File: src/rtl/vga_timing_pkg.sv
// vga_timing_pkg: shared 640x480@60 timing defaults, totals and coordinate widths
package vga_timing_pkg;
  localparam int XW = 10;
  localparam int YW = 10;
  localparam int DEF_CLKDIV = 4;
  localparam int DEF_HACTIVE = 640;
  localparam int DEF_HFP = 16;
  localparam int DEF_HSW = 96;
  localparam int DEF_HBP = 48;
  localparam int DEF_VACTIVE = 480;
  localparam int DEF_VFP = 10;
  localparam int DEF_VSW = 2;
  localparam int DEF_VBP = 33;
  function automatic int sum4(input int a, input int b, input int c, input int d);
    return a + b + c + d;
  endfunction
  localparam int DEF_HTOT = sum4(DEF_HACTIVE, DEF_HFP, DEF_HSW, DEF_HBP);
  localparam int DEF_VTOT = sum4(DEF_VACTIVE, DEF_VFP, DEF_VSW, DEF_VBP);
endpackage

File: src/rtl/vga_sync_gen_if.sv
// vga_sync_gen_if: video timing bundle (hsync, vsync, activevideo, x, y, pix_en, frame_start[, frame_cnt])
// master drives the bundle, slave observes it; frame_cnt exists only with VGA_FRAME_COUNT_EN.
interface vga_sync_gen_if import vga_timing_pkg::*; ();
  logic hsync;
  logic vsync;
  logic activevideo;
  logic [XW-1:0] x;
  logic [YW-1:0] y;
  logic pix_en;
  logic frame_start;
`ifdef VGA_FRAME_COUNT_EN
  logic [7:0] frame_cnt;
`endif
  modport master(output hsync, vsync, activevideo, x, y, pix_en, frame_start
`ifdef VGA_FRAME_COUNT_EN
    , frame_cnt
`endif
  );
  modport slave(input hsync, vsync, activevideo, x, y, pix_en, frame_start
`ifdef VGA_FRAME_COUNT_EN
    , frame_cnt
`endif
  );
endinterface

File: src/rtl/vga_pix_div.sv
// vga_pix_div: pixel strobe, pix_en high one clk out of every CLKDIV (1..16)
// Ports: clk, reset_n (async active-low), pix_en (held low during reset).
module vga_pix_div import vga_timing_pkg::*; #(
  parameter int CLKDIV = DEF_CLKDIV
) (
  input  logic clk,
  input  logic reset_n,
  output logic pix_en
);
  localparam logic [3:0] DIV_LAST = 4'(CLKDIV - 1);
  logic [3:0] div_q, div_d;
  logic div_last;
  always_comb begin
    div_last = div_q == DIV_LAST;
    div_d = div_last ? 4'd0 : div_q + 4'd1;
    pix_en = reset_n && div_last;
  end
  always_ff @(posedge clk or negedge reset_n)
    if (!reset_n) div_q <= '0;
    else div_q <= div_d;
endmodule

File: src/rtl/vga_sync_gen.sv
// vga_sync_gen: VGA x/y raster counters with zero-latency sync/active decode
// Ports: clk, reset_n (async active-low), vif (vga_sync_gen_if.master).
// Optional: define VGA_FRAME_COUNT_EN to add the 8-bit wrapping frame_cnt output.
module vga_sync_gen import vga_timing_pkg::*; #(
  parameter int CLKDIV = DEF_CLKDIV,
  parameter int HACTIVE = DEF_HACTIVE,
  parameter int HFP = DEF_HFP,
  parameter int HSW = DEF_HSW,
  parameter int HBP = DEF_HBP,
  parameter int VACTIVE = DEF_VACTIVE,
  parameter int VFP = DEF_VFP,
  parameter int VSW = DEF_VSW,
  parameter int VBP = DEF_VBP
) (
  input logic clk,
  input logic reset_n,
  vga_sync_gen_if.master vif
);
  localparam int HTOT = sum4(HACTIVE, HFP, HSW, HBP);
  localparam int VTOT = sum4(VACTIVE, VFP, VSW, VBP);
  localparam logic [XW-1:0] X_LAST = XW'(HTOT - 1);
  localparam logic [XW-1:0] X_ACT = XW'(HACTIVE);
  localparam logic [XW-1:0] HS_BEG = XW'(HACTIVE + HFP);
  localparam logic [XW-1:0] HS_END = XW'(HACTIVE + HFP + HSW);
  localparam logic [YW-1:0] Y_LAST = YW'(VTOT - 1);
  localparam logic [YW-1:0] Y_ACT = YW'(VACTIVE);
  localparam logic [YW-1:0] VS_BEG = YW'(VACTIVE + VFP);
  localparam logic [YW-1:0] VS_END = YW'(VACTIVE + VFP + VSW);
  logic pix_en;
  logic [XW-1:0] x_q, x_d;
  logic [YW-1:0] y_q, y_d;
  logic x_wrap, y_wrap;
  vga_pix_div #(.CLKDIV(CLKDIV)) u_div (
    .clk(clk),
    .reset_n(reset_n),
    .pix_en(pix_en)
  );
  always_comb begin
    x_wrap = x_q == X_LAST;
    y_wrap = y_q == Y_LAST;
    x_d = pix_en ? (x_wrap ? '0 : x_q + XW'(1)) : x_q;
    y_d = (pix_en && x_wrap) ? (y_wrap ? '0 : y_q + YW'(1)) : y_q;
  end
  always_ff @(posedge clk or negedge reset_n)
    if (!reset_n) begin
      x_q <= '0;
      y_q <= '0;
    end else begin
      x_q <= x_d;
      y_q <= y_d;
    end
  // All outputs decode straight from x_q/y_q so they never skew against each other.
  always_comb begin
    vif.x = x_q;
    vif.y = y_q;
    vif.pix_en = pix_en;
    vif.activevideo = (x_q < X_ACT) && (y_q < Y_ACT);
    vif.hsync = !((x_q >= HS_BEG) && (x_q < HS_END));
    vif.vsync = !((y_q >= VS_BEG) && (y_q < VS_END));
    vif.frame_start = pix_en && (x_q == '0) && (y_q == '0);
  end
`ifdef VGA_FRAME_COUNT_EN
  logic [7:0] frame_cnt_q, frame_cnt_d;
  always_comb frame_cnt_d = frame_cnt_q + 8'(pix_en && x_wrap && y_wrap);
  always_ff @(posedge clk or negedge reset_n)
    if (!reset_n) frame_cnt_q <= '0;
    else frame_cnt_q <= frame_cnt_d;
  always_comb vif.frame_cnt = frame_cnt_q;
`endif
endmodule

File: src/flat_wrapper.sv
// flat-port wrapper written by rule: the top's interface ports become plain ports
module vga_sync_gen_flat import vga_timing_pkg::*;
#(
  parameter int CLKDIV = DEF_CLKDIV,
  parameter int HACTIVE = DEF_HACTIVE,
  parameter int HFP = DEF_HFP,
  parameter int HSW = DEF_HSW,
  parameter int HBP = DEF_HBP,
  parameter int VACTIVE = DEF_VACTIVE,
  parameter int VFP = DEF_VFP,
  parameter int VSW = DEF_VSW,
  parameter int VBP = DEF_VBP
)
  (clk, reset_n, vif_hsync, vif_vsync, vif_activevideo, vif_x, vif_y, vif_pix_en, vif_frame_start);
  vga_sync_gen_if vif_i ();
  input logic clk;
  input logic reset_n;
  output wire logic [$bits(vif_i.hsync)-1:0] vif_hsync;
  output wire logic [$bits(vif_i.vsync)-1:0] vif_vsync;
  output wire logic [$bits(vif_i.activevideo)-1:0] vif_activevideo;
  output wire logic [$bits(vif_i.x)-1:0] vif_x;
  output wire logic [$bits(vif_i.y)-1:0] vif_y;
  output wire logic [$bits(vif_i.pix_en)-1:0] vif_pix_en;
  output wire logic [$bits(vif_i.frame_start)-1:0] vif_frame_start;
  assign vif_hsync = vif_i.hsync;
  assign vif_vsync = vif_i.vsync;
  assign vif_activevideo = vif_i.activevideo;
  assign vif_x = vif_i.x;
  assign vif_y = vif_i.y;
  assign vif_pix_en = vif_i.pix_en;
  assign vif_frame_start = vif_i.frame_start;
  vga_sync_gen #(.CLKDIV(CLKDIV), .HACTIVE(HACTIVE), .HFP(HFP), .HSW(HSW), .HBP(HBP), .VACTIVE(VACTIVE), .VFP(VFP), .VSW(VSW), .VBP(VBP)) u_core (.clk(clk), .reset_n(reset_n), .vif(vif_i));
endmodule
File: config.mk
export PLATFORM = ihp-sg13g2
export DESIGN_NAME = vga_sync_gen_flat
export DESIGN_NICKNAME = d
export VERILOG_FILES = /design/src/rtl/vga_timing_pkg.sv /design/src/rtl/vga_sync_gen_if.sv /design/src/rtl/vga_pix_div.sv /design/src/rtl/vga_sync_gen.sv /design/src/flat_wrapper.sv
export SDC_FILE = /design/constraint.sdc
export NUM_CORES = 1
export LEC_CHECK = 0
export ABC_AREA = 1
export BUFFER_PORTS_ARGS = -buffer_cell sg13g2_buf_2
export CAP_MARGIN = 20
export CORE_MARGIN = 24
export CORE_UTILIZATION = 50
export CTS_CLUSTER_DIAMETER = 50
export DETAILED_ROUTE_END_ITERATION = 10
export GPL_ROUTABILITY_DRIVEN = 0
export PLACE_DENSITY = 0.81
export SYNTH_ARGS = -nofsm -noshare
export SYNTH_HDL_FRONTEND = slang
export SYNTH_SLANG_ARGS = --single-unit
File: constraint.sdc
create_clock -name clk -period 1.06 [get_ports clk]
set_clock_uncertainty 0.1 [all_clocks]
set_input_delay 0.212 -clock clk [delete_from_list [all_inputs] [get_ports clk]]
set_output_delay 0.212 -clock clk [all_outputs]
set_load 0.02 [all_outputs]
== Word-level counts from Yosys, hierarchy flattened ==
Cells that the tools add are included.
Storage, ports and cells
  register bits: 24
  bits of input ports: 2
Cells by class
  add/sub/neg operators: 3
  $lt $le $gt $ge: 6
  eq/ne operators: 3
  muxes and demuxes: 3
  reduce and logical (&&, ||, !) cells: 11
Operators by type and width (number)
  $add A10 B1 Y10 const B: 2
  $eq A10 B10 Y1 const B: 2
  $logic_not A10 Y1: 2
  $lt A10 B10 Y1 const B: 2
  $lt A10 B9 Y1 const B: 2
  $mux W10: 2
  $ge A10 B10 Y1 const B: 1
  $ge A10 B9 Y1 const B: 1
  $logic_and A1 B1 Y1: 7
  $add A4 B1 Y4 const B: 1
  $eq A4 B2 Y1 const B: 1
  $mux W4: 1
  $logic_not A1 Y1: 2

== Depth between registers and ports, before layout ==
Gate-level depths: netlist of run 1.
  word-level depth: 4
  mapped depth: 9
  mapped depth without buffers: 8

== By module ==
A second synthesis of run 1 with hierarchy kept.
Second synthesis, totals
  cells, all modules: 146
  area total of the unflattened synthesis: 2278.9 um^2
Modules (own cells, without submodules)
  vga_sync_gen: times used 1, cells each 127, area an instance 1954.1 um^2
  vga_pix_div: times used 1, cells each 19, area an instance 324.8 um^2

== Worst setup path after synthesis of run 1 ==
Ideal clock, no wire load.
  kind: reg2reg
  start: register u_core.x_q[8], in the netlist u_core.vif.x[8]
  end: register u_core.y_q[8], in the netlist u_core.vif.y[8]
  arrival: 0.973 ns
  required time: 0.832 ns
  slack: -0.141 ns
  cell stages (with the launch flop): 8
  path buffers: 1
  period minus slack after synthesis: 1.201 ns
  cells stage by stage: dfrbpq_1 nand2_2 inv_1 nand3_1 nor3_2 inv_4 buf_8 o21ai_1
Between the ends
  cells in the longest elaborated chain, start to end: 2
RTL lines
  start, declared: line vga_sync_gen.sv:30  | logic [XW-1:0] x_q, x_d;
  start signal, assigned: line vga_sync_gen.sv:46  | x_q <= '0;
  start signal, assigned: line vga_sync_gen.sv:49  | x_q <= x_d;
  $eq A10 B10 Y1: line vga_sync_gen.sv:39  | x_wrap = x_q == X_LAST;
  $logic_and A1 B1 Y1: line vga_sync_gen.sv:42  | y_d = (pix_en && x_wrap) ? (y_wrap ? '0 : y_q + YW'(1)) : y_q;
  end signal, assigned: line vga_sync_gen.sv:50  | y_q <= y_d;
  end, declared: line vga_sync_gen.sv:31  | logic [YW-1:0] y_q, y_d;
No other way between the ends.
A chain may end at the register's enable or synchronous reset.

== Worst setup path in the final report of run 1 ==
  start: register u_core.y_q[4], in the netlist u_core.vif.y[4]
  end: output vif_frame_start
Between the ends
  cells in the longest elaborated chain, start to end: 2
RTL lines
  $logic_not A10 Y1: line vga_sync_gen.sv:60  | vif.frame_start = pix_en && (x_q == '0) && (y_q == '0);
  $logic_and A1 B1 Y1: line vga_sync_gen.sv:60
  end, declared: line flat_wrapper.sv:24  | output wire logic [$bits(vif_i.frame_start)-1:0] vif_frame_start;
No other way between the ends.

==> results of run 1 <==
==> critical path: stages (launching register included) <==
cell and delay [ns]:
dfrbpq_1 0.22, nor2_1 0.08, nand3b_1 0.20, nor3_2 0.14, buf_2 0.12
==> sequential cells by signal, summed over array words and instances, names as in the netlist <==
signal and count:
u_core.u_div.div_q 4, u_core.vif.x 10, u_core.vif.y 10
==> layout make-up <==
class,count,area (sq um)
clock buffers,8,94.3
flip-flops and latches,24,1210
fillers,174,994
inverters,23,145
repair buffers,79,798
multi-input cells,122,1260
==> layer usage <==
layer / vias to the layer above / share of wire, % / GRT usage [%]
Metal5: - / 0.33 / 0
Metal4: 2 / 7.0 / 0
Metal3: 81 / 37 / 7.17
Metal2: 672 / 55 / 13.6
Metal1: 730 / - / -
==> where the power goes <==
| part | switching [mW] | internal [mW] |
|---|---|---|
| Sequential | 0.0665 | 1.34 |
| Clock | 0.193 | 0.206 |
| Combinational | 0.226 | 0.162 |
| Total | 0.486 | 1.71 |
==> how the worst min path moves through the flow <==
stage / slack [ns] / cells after the start / to / start
3_3_place_gp: 0.19 / 1 / u_core.vif.x[0]$_DFFE_PN0P_ / u_core.vif.x[0]$_DFFE_PN0P_
4_1_cts: 0.20 / 1 / u_core.vif.x[0]$_DFFE_PN0P_ / u_core.vif.x[0]$_DFFE_PN0P_
2_1_floorplan: 0.17 / 1 / u_core.u_div.div_q[0]$_DFF_PN0_ / u_core.u_div.div_q[0]$_DFF_PN0_
6_report: 0.20 / 1 / u_core.vif.x[0]$_DFFE_PN0P_ / u_core.vif.x[0]$_DFFE_PN0P_
5_1_grt: 0.22 / 1 / u_core.vif.x[0]$_DFFE_PN0P_ / u_core.vif.x[0]$_DFFE_PN0P_
3_5_place_dp: 0.19 / 1 / u_core.vif.x[0]$_DFFE_PN0P_ / u_core.vif.x[0]$_DFFE_PN0P_
==> Yosys cell counts, drive strengths merged <==
master	number	area [sq um]
nand3	12	109
nor3	12	131
nor2	18	138
nand3b	2	25.4
o21ai	11	99.8
nor4	3	32.7
nor2b	4	36.3
nand2b	2	18.1
a21oi	3	27.2
xor2	2	29.0
inv	23	136
xnor2	11	160
buf	1	23.6
nand2	42	323
dfrbpq	24	1180
==> stage by stage <==
step / hold WS (ns) / worst slack (ns)
floorplan: 0.171 / -0.0950
global placement: 0.186 / -0.0313
detailed placement: 0.187 / -0.0774
CTS: 0.201 / -0.198
global route: 0.221 / -0.275
finish: 0.198 / -0.190
==> cell families (layout without fill, tap and decap cells) <==
group | Yosys count | after routing | synth area share, %
XOR/XNOR | 13 | 13 | 7.66
buffers and inverters | 24 | 110 | 6.48
AND/OR/NAND/NOR | 95 | 95 | 33.0
flip-flops | 24 | 24 | 47.7
AO/OA/AOI/OAI | 14 | 14 | 5.15
==> timing repair <==
| action | in CTS | in global routing |
|---|---|---|
| endpoints found under the hold margin | 0 | 0 |
| setup endpoints to repair | 13 | 23 |
| resized for setup | 34 | 29 |
| pin swaps | 8 | 9 |
| setup buffers | 6 | 9 |
==> metrics.txt, run 1 <==
DRT Metal2 WL=3330 um; Post-Syn Nets=172; Slew Limit Headroom=90.6%; share of layout cells above drive strength 1=42.6%; number of global-route vias before repair=1299; core area=4500 sq um; Initial DRC Count=127; initial antenna violation count=0; placed cells=233; R2R Setup Slk=-0.08 ns; Yosys reg bits=24; RSZ-0062 raised after global routing=true; reg2reg path depth=8; max-fanout violation count=0; CTS clk-pin slew, worst paths=0.04 ns; Worst Setup EP=vif_frame_start; area of the mapped netlist=2460 sq um; Critical Path Start=u_core.vif.y[4]$_DFFE_PN0P_; routed wl Metal4=424 um; number of inserted diodes=0; most common cell after layout, fill and taps aside=buf_1; die area=14000 sq um; min cycle time layout=1.25 ns; # DRC=0; yosys warns=1; violated checks=setup timing; worst skew pair latency=0.19 ns; fin cells=256; final setup vio count=20; chip height=118 um; Final Hold Vio Count=0; pin count of the biggest net entering global routing=9; Starting Density=54.7%; Setup crit end kind=output pin; post-synthesis sequential area ratio=47.7%; clock root cell=buf_4; final instance area=3510 sq um; Yosys cell types=19; Cell Rows=17; Pre-Repair DR Iteration Count=4; placed cell area=2990 sq um; CTS Hold Buffers Added=0; Max-Cap Viols=0; Die Wd=118 um; GRT overflow=0; Vias=1485; CTS HTree Levels=2; Max clock buf depth=2; Worst-Margin Slew=0.235 ns; Pwr per Cell Area=625 nW/um^2; Syn Inst Count=170; Finished Core Util=77.9%; status=finished with violations; Setup Total Neg Slack=-1.28 ns; Mapped Avg Cell Area=14.5 sq um; critical path class=flip-flop to output pin; power consumption=2.19 mW; vias per cell=5.80; final wirelength=6030 um; Critical Path RT=0.75 ns; Metal3 Wirelength=2250 um; IO buf count=26; WL per Instance=23.6 um; Arrival @ worst endpoint=0.94 ns; CTS Buf Count=5; clk sinks=24; critical path fanouts, max=4; Pins Over Slew Limit=0; most frequent cells in the layout=buf_1, buf_2, nand2_1, dfrbpq_2; Leak=91.6 nW; period utilization=118%; area growth from synthesis to layout=42.4%; HP Class=flip-flop to flip-flop; DRT antenna net count=0; setup ws final=-0.190 ns; Startpoint Class=flip-flop; n_taps=0; total track usage=5.00%; first-pass GRT wire length=7890 um; Critical R2R Capture=u_core.vif.y[4]$_DFFE_PN0P_; final net count=257; reg2reg start=u_core.vif.x[8]$_DFFE_PN0P_; hpwl dp=3960 um; num ports=27; fmax=800 MHz; CTS tree=done; VDD IR max=0.0157 V
No activity file was read; power rests on OpenSTA's default activity.
==> run 2, diff against run 1 <==
Settings changed: PLACE_DENSITY 0.81 to 0.77.
==> run 2 against run 1 <==
Compared with the run above:
- wire length up 34%
- the run still ends with setup timing unresolved
- maximum frequency down 7.0%
- via count up 15%
- hold slack better by 0.012 ns
- critical endpoint is now u_core.vif.y[0]$_DFFE_PN0P_
- sequential power about the same
- die area unchanged
- clock power up 6.0%
- final cell count up 5.9%
- sequential share of layout area down 2.9 points
- final area up 9.2%
==> metrics.txt, run 2 (synthesis gave the netlist of run 1 again) <==
status=finished with violations; violated checks=setup timing; WL per Instance=29.8 um (+27%); clock root cell=buf_4; Setup Total Neg Slack=-4.28 ns (-3.00 ns); # DRC=0 (unchanged); chip height=118 um (unchanged); min cycle time layout=1.34 ns (+0.0943 ns); worst skew pair latency=0.20 ns (about the same); most frequent cells in the layout=buf_1, buf_2, nand2_2, nand2_1, dfrbpq_2; CTS Buf Count=5 (unchanged); initial antenna violation count=0 (unchanged); Worst-Margin Slew=0.227 ns (-0.00824 ns); CTS tree=done; setup ws final=-0.284 ns (-0.0943 ns); clk sinks=24 (unchanged); most common cell after layout, fill and taps aside=buf_1; die area=14000 sq um (unchanged); Max clock buf depth=2 (unchanged); Startpoint Class=flip-flop; IO buf count=26 (unchanged); reg2reg start=u_core.vif.x[7]$_DFFE_PN0P_; fmax=744 MHz (-7.0%); GRT overflow=0 (unchanged); number of inserted diodes=0 (unchanged); Hold Slack=0.211 ns (+0.0124 ns); reg2reg path depth=8 (unchanged); share of layout cells above drive strength 1=45.4% (+2.8 points); max-fanout violation count=0 (unchanged); pin count of the biggest net entering global routing=9 (unchanged); final net count=272 (+5.8%); Cell Rows=17 (unchanged); Setup crit end kind=flip-flop; final instance area=3830 sq um (+9.2%); Die Wd=118 um (unchanged); hpwl dp=4170 um (+5.2%); number of global-route vias before repair=1573 (+21%); Pwr per Cell Area=586 nW/um^2 (-6.3%); total track usage=6.68% (+1.7 points); Leak=79.4 nW (-13%); Hold Path End=u_core.vif.x[0]$_DFFE_PN0P_; Pins Over Slew Limit=0 (unchanged); R2R Setup Slk=-0.28 ns (-0.20 ns); final setup vio count=23 (+15%); DRT antenna net count=0 (unchanged); Critical R2R Capture=u_core.vif.y[0]$_DFFE_PN0P_; num ports=27 (unchanged); VDD IR max=0.00663 V (-58%); final wirelength=8080 um (+34%); Slew Limit Headroom=91.0% (+0.33 points); Arrival @ worst endpoint=1.29 ns (+0.35 ns); CTS clk-pin slew, worst paths=0.05 ns (about the same); n_taps=0 (unchanged); Starting Density=54.7% (unchanged); fillers=150 (-14%); core area=4500 sq um (unchanged); first-pass GRT wire length=10300 um (+31%); HP Class=flip-flop to flip-flop; critical path class=flip-flop to flip-flop; placed cell area=2990 sq um (-0.12%); Max-Cap Viols=0 (unchanged); Vias=1710 (+15%); Worst Hold Depth=1 (unchanged); CTS HTree Levels=2 (unchanged); Critical Path RT=1.01 ns (+0.26 ns); vias per cell=6.31 (+8.8%); pre-CTS WS=-0.110 ns (-0.0329 ns); Initial DRC Count=210 (+65%); critical path fanouts, max=4 (unchanged); Pre-Repair DR Iteration Count=4 (unchanged); area growth from synthesis to layout=55.5%; period utilization=127% (+8.9 points); RSZ-0062 raised after global routing=true; worst hold start=u_core.vif.x[0]$_DFFE_PN0P_; Final Hold Vio Count=0 (unchanged); Finished Core Util=85.1% (+7.2 points)
-- run 2: metrics by stage --
step	total power, mW	std cells
after floorplan	1.60	170
after global placement	1.77	233
after detailed placement	1.78	233
after CTS	2.19	263
after global routing	2.33	271
final	2.24	271
-- run 2: layout make-up --
cell class              instances  area (sq um)  share of cell area (%)
repair buffers                 94          1090                    28.3
flip-flops and latches         24          1210                    31.5
clock buffers                   8          94.3                    2.46
multi-input cells             122          1290                    33.7
inverters                      23           156                    4.07
-- run 2: power by group --
part / switching [mW] / internal (mW)
Clock: 0.217 / 0.206
Combinational: 0.247 / 0.158
Sequential: 0.0733 / 1.34
-- run 2: how the worst max path moves through the flow --
stage | depth (start not counted) | start | to | slack, ns
after floorplan | 7 | u_core.vif.x[0]$_DFFE_PN0P_ | u_core.vif.y[8]$_DFFE_PN0P_ | -0.09
after global placement | 4 | reset_n | u_core.vif.y[8]$_DFFE_PN0P_ | -0.06
after detailed placement | 4 | reset_n | u_core.vif.y[2]$_DFFE_PN0P_ | -0.11
after CTS | 6 | u_core.vif.x[6]$_DFFE_PN0P_ | vif_frame_start | -0.20
after global routing | 6 | u_core.vif.x[6]$_DFFE_PN0P_ | vif_frame_start | -0.35
final | 8 | u_core.vif.x[7]$_DFFE_PN0P_ | u_core.vif.y[0]$_DFFE_PN0P_ | -0.28
-- run 2: critical path, stage by stage, from the launching register on --
cell and delay, ns:
dfrbpq_2 0.20, nor2_2 0.07, buf_1 0.08, nand3_1 0.17
nor3_2 0.24, buf_8 0.15, buf_8 0.07, nand2_2 0.04
o21ai_1 0.07
-- run 2: per-layer routing --
metal	GRT usage [%]	part of all wire, %	vias up	routed length, um
Metal5	0	0.40	-	32
Metal3	9.27	38	116	3060
Metal4	0.100	11	6	897
Metal2	18.5	51	824	4090
Metal1	-	-	764	-
-- run 2: what timing repair did --
action,CTS,global route
pin swaps,20,18
hold buffers,0,0
setup endpoints to repair,17,26
setup buffers,23,13
endpoints found under the hold margin,0,0
resized for setup,62,29
==> run 3, diff against run 2 <==
Settings changed: MAX_ROUTING_LAYER from default to Metal4.
==> run 3 against run 2 <==
Compared with the run above:
- the flow still finishes with violations (setup timing)
- global-route usage increased by 2.6 points
- wire length decreased by 1.7%
- combinational power about the same
- final cell count unchanged
- critical path depth decreased by 4
- clock-buffer cell count unchanged
- flip-flop and latch count unchanged
- clock power about the same
- critical path type is now flip-flop to output pin
- largest cell class unchanged
- largest power group unchanged
==> metrics.txt, run 3 (synthesis gave the netlist of run 1 again) <==
status=finished with violations; violated checks=setup timing; Pwr per Cell Area=589 nW/um^2 (+0.60%); max-fanout violation count=0 (unchanged); number of global-route vias before repair=1560 (-0.83%); chip height=118 um (unchanged); Critical Path RT=0.75 ns (-0.26 ns); register area=1210 sq um (unchanged); Initial DRC Count=203 (-3.3%); sequential share of power=63.0% (about the same); clock root cell=buf_4; Max clock buf depth=2 (unchanged); clock share of power=18.8% (about the same); first-pass GRT wire length=10400 um (+0.98%); most frequent cells in the layout=buf_1, buf_2, nand2_2, nand2_1; R2R Setup Slk=-0.27 ns (about the same); number of inserted diodes=0 (unchanged); final wirelength=7940 um (-1.7%); GRT overflow=0 (unchanged); Vias=1717 (+0.41%); total track usage=9.29% (+2.6 points); worst skew pair latency=0.20 ns (about the same); DRT Metal2 WL=3580 um (-12%); pin count of the biggest net entering global routing=9 (unchanged); clk sinks=24 (unchanged); Die Wd=118 um (unchanged); Hold Slack=0.209 ns (-0.00140 ns); initial antenna violation count=0 (unchanged); critical path fanouts, max=3 (-1); final net count=272 (unchanged); Internal=1.71 mW (unchanged); CTS tree=done; Sw Share=24.0% (+0.024 points); area growth from synthesis to layout=54.6%; most common cell after layout, fill and taps aside=buf_1; period utilization=125% (-1.3 points); Worst-Margin Slew=0.237 ns (+0.0108 ns); # DRC=0 (unchanged); share of layout cells above drive strength 1=45.4% (unchanged); Setup crit end kind=output pin; VDD IR max=0.00639 V (-3.5%); setup ws final=-0.270 ns (+0.0140 ns); fin cells=271 (unchanged); CTS clk-pin slew, worst paths=0.05 ns (about the same); die area=14000 sq um (unchanged); Max-Cap Viols=0 (unchanged); final instance area=3810 sq um (-0.57%); Switch Pwr=538 uW (+0.13%); CTS Hold Buffers Added=0 (unchanged); Top Layer Used=Metal4; Pre-Repair DR Iteration Count=4 (unchanged); Startpoint Class=flip-flop; IO buf count=26 (unchanged); placed cell area=2990 sq um (unchanged); Cell Rows=17 (unchanged); WL per Instance=29.3 um (-1.7%); hpwl dp=4170 um (unchanged); final setup vio count=23 (unchanged); DRT antenna net count=0 (unchanged); power consumption=2.24 mW (about the same); Metal3 Wirelength=3160 um (+3.3%); Final Hold Vio Count=0 (unchanged); RSZ-0062 raised after global routing=true; Starting Density=54.7% (unchanged); routed wl Metal4=1200 um (+33%); HP Class=flip-flop to flip-flop; Leak=82.2 nW (+3.5%); placed cells=233 (unchanged); min cycle time layout=1.33 ns (-0.0140 ns); Comb power frac=18.1% (about the same); Slew Limit Headroom=90.5% (-0.43 points); Pins Over Slew Limit=0 (unchanged); core area=4500 sq um (unchanged); Arrival @ worst endpoint=1.02 ns (-0.27 ns); fmax=752 MHz (+1.1%); n_taps=0 (unchanged); num ports=27 (unchanged); critical path class=flip-flop to output pin; vias per cell=6.34 (+0.41%); fillers=144 (-4.0%); CTS Buf Count=5 (unchanged); Setup Total Neg Slack=-3.58 ns (+0.698 ns); CTS HTree Levels=2 (unchanged); Multi-input gate area=1290 sq um (unchanged)
run 3: final timing paths:
check                                            start                          end  cells after the start
max                        u_core.vif.y[5]$_DFFE_PN0P_              vif_frame_start                      4
min                        u_core.vif.x[0]$_DFFE_PN0P_  u_core.vif.x[0]$_DFFE_PN0P_                      1
max reg2reg                u_core.vif.y[2]$_DFFE_PN0P_  u_core.vif.y[9]$_DFFE_PN0P_                      8
min reg2reg                u_core.vif.x[0]$_DFFE_PN0P_  u_core.vif.x[0]$_DFFE_PN0P_                      1
max in group asynchronous                      reset_n  u_core.vif.y[9]$_DFFE_PN0P_                      4
min in group asynchronous                      reset_n  u_core.vif.x[4]$_DFFE_PN0P_                      2
run 3: cell type report:
type	instances	share of cell area, %
clock buffers	8	2.48
inverters	23	4.10
multi-input cells	122	33.9
flip-flops and latches	24	31.7
repair buffers	94	27.9
run 3: power groups by stage:
stage	Combinational (mW)	Clock [mW]	Sequential [mW]
floorplan	0.139	0	1.46
global placement	0.359	0	1.41
detailed placement	0.367	0	1.41
CTS	0.374	0.414	1.41
global route	0.445	0.471	1.42
finish	0.407	0.423	1.41
run 3: worst max-delay path, cell delays in order (launching register included):
cell and delay [ns]:
dfrbpq_1 0.22, inv_1 0.10, nand3b_1 0.25, nor3_2 0.13
buf_2 0.12
run 3: stage by stage:
step / util, % / setup WS, ns
floorplan: - / -0.0950
global placement: 66.4 / -0.0636
detailed placement: 66.4 / -0.110
CTS: 78.8 / -0.195
global route: 84.6 / -0.344
finish: 84.6 / -0.270
run 3: per-layer routing:
metal,vias up,GRT usage [%]
Metal4,0,0.334
Metal3,164,9.24
Metal5,-,-
Metal2,793,18.3
Metal1,760,-
run 3: repair_timing:
action	CTS	global route
gates resized for setup	62	28
setup buffers	23	13
pin swaps	20	18
endpoints found under the setup margin	17	26
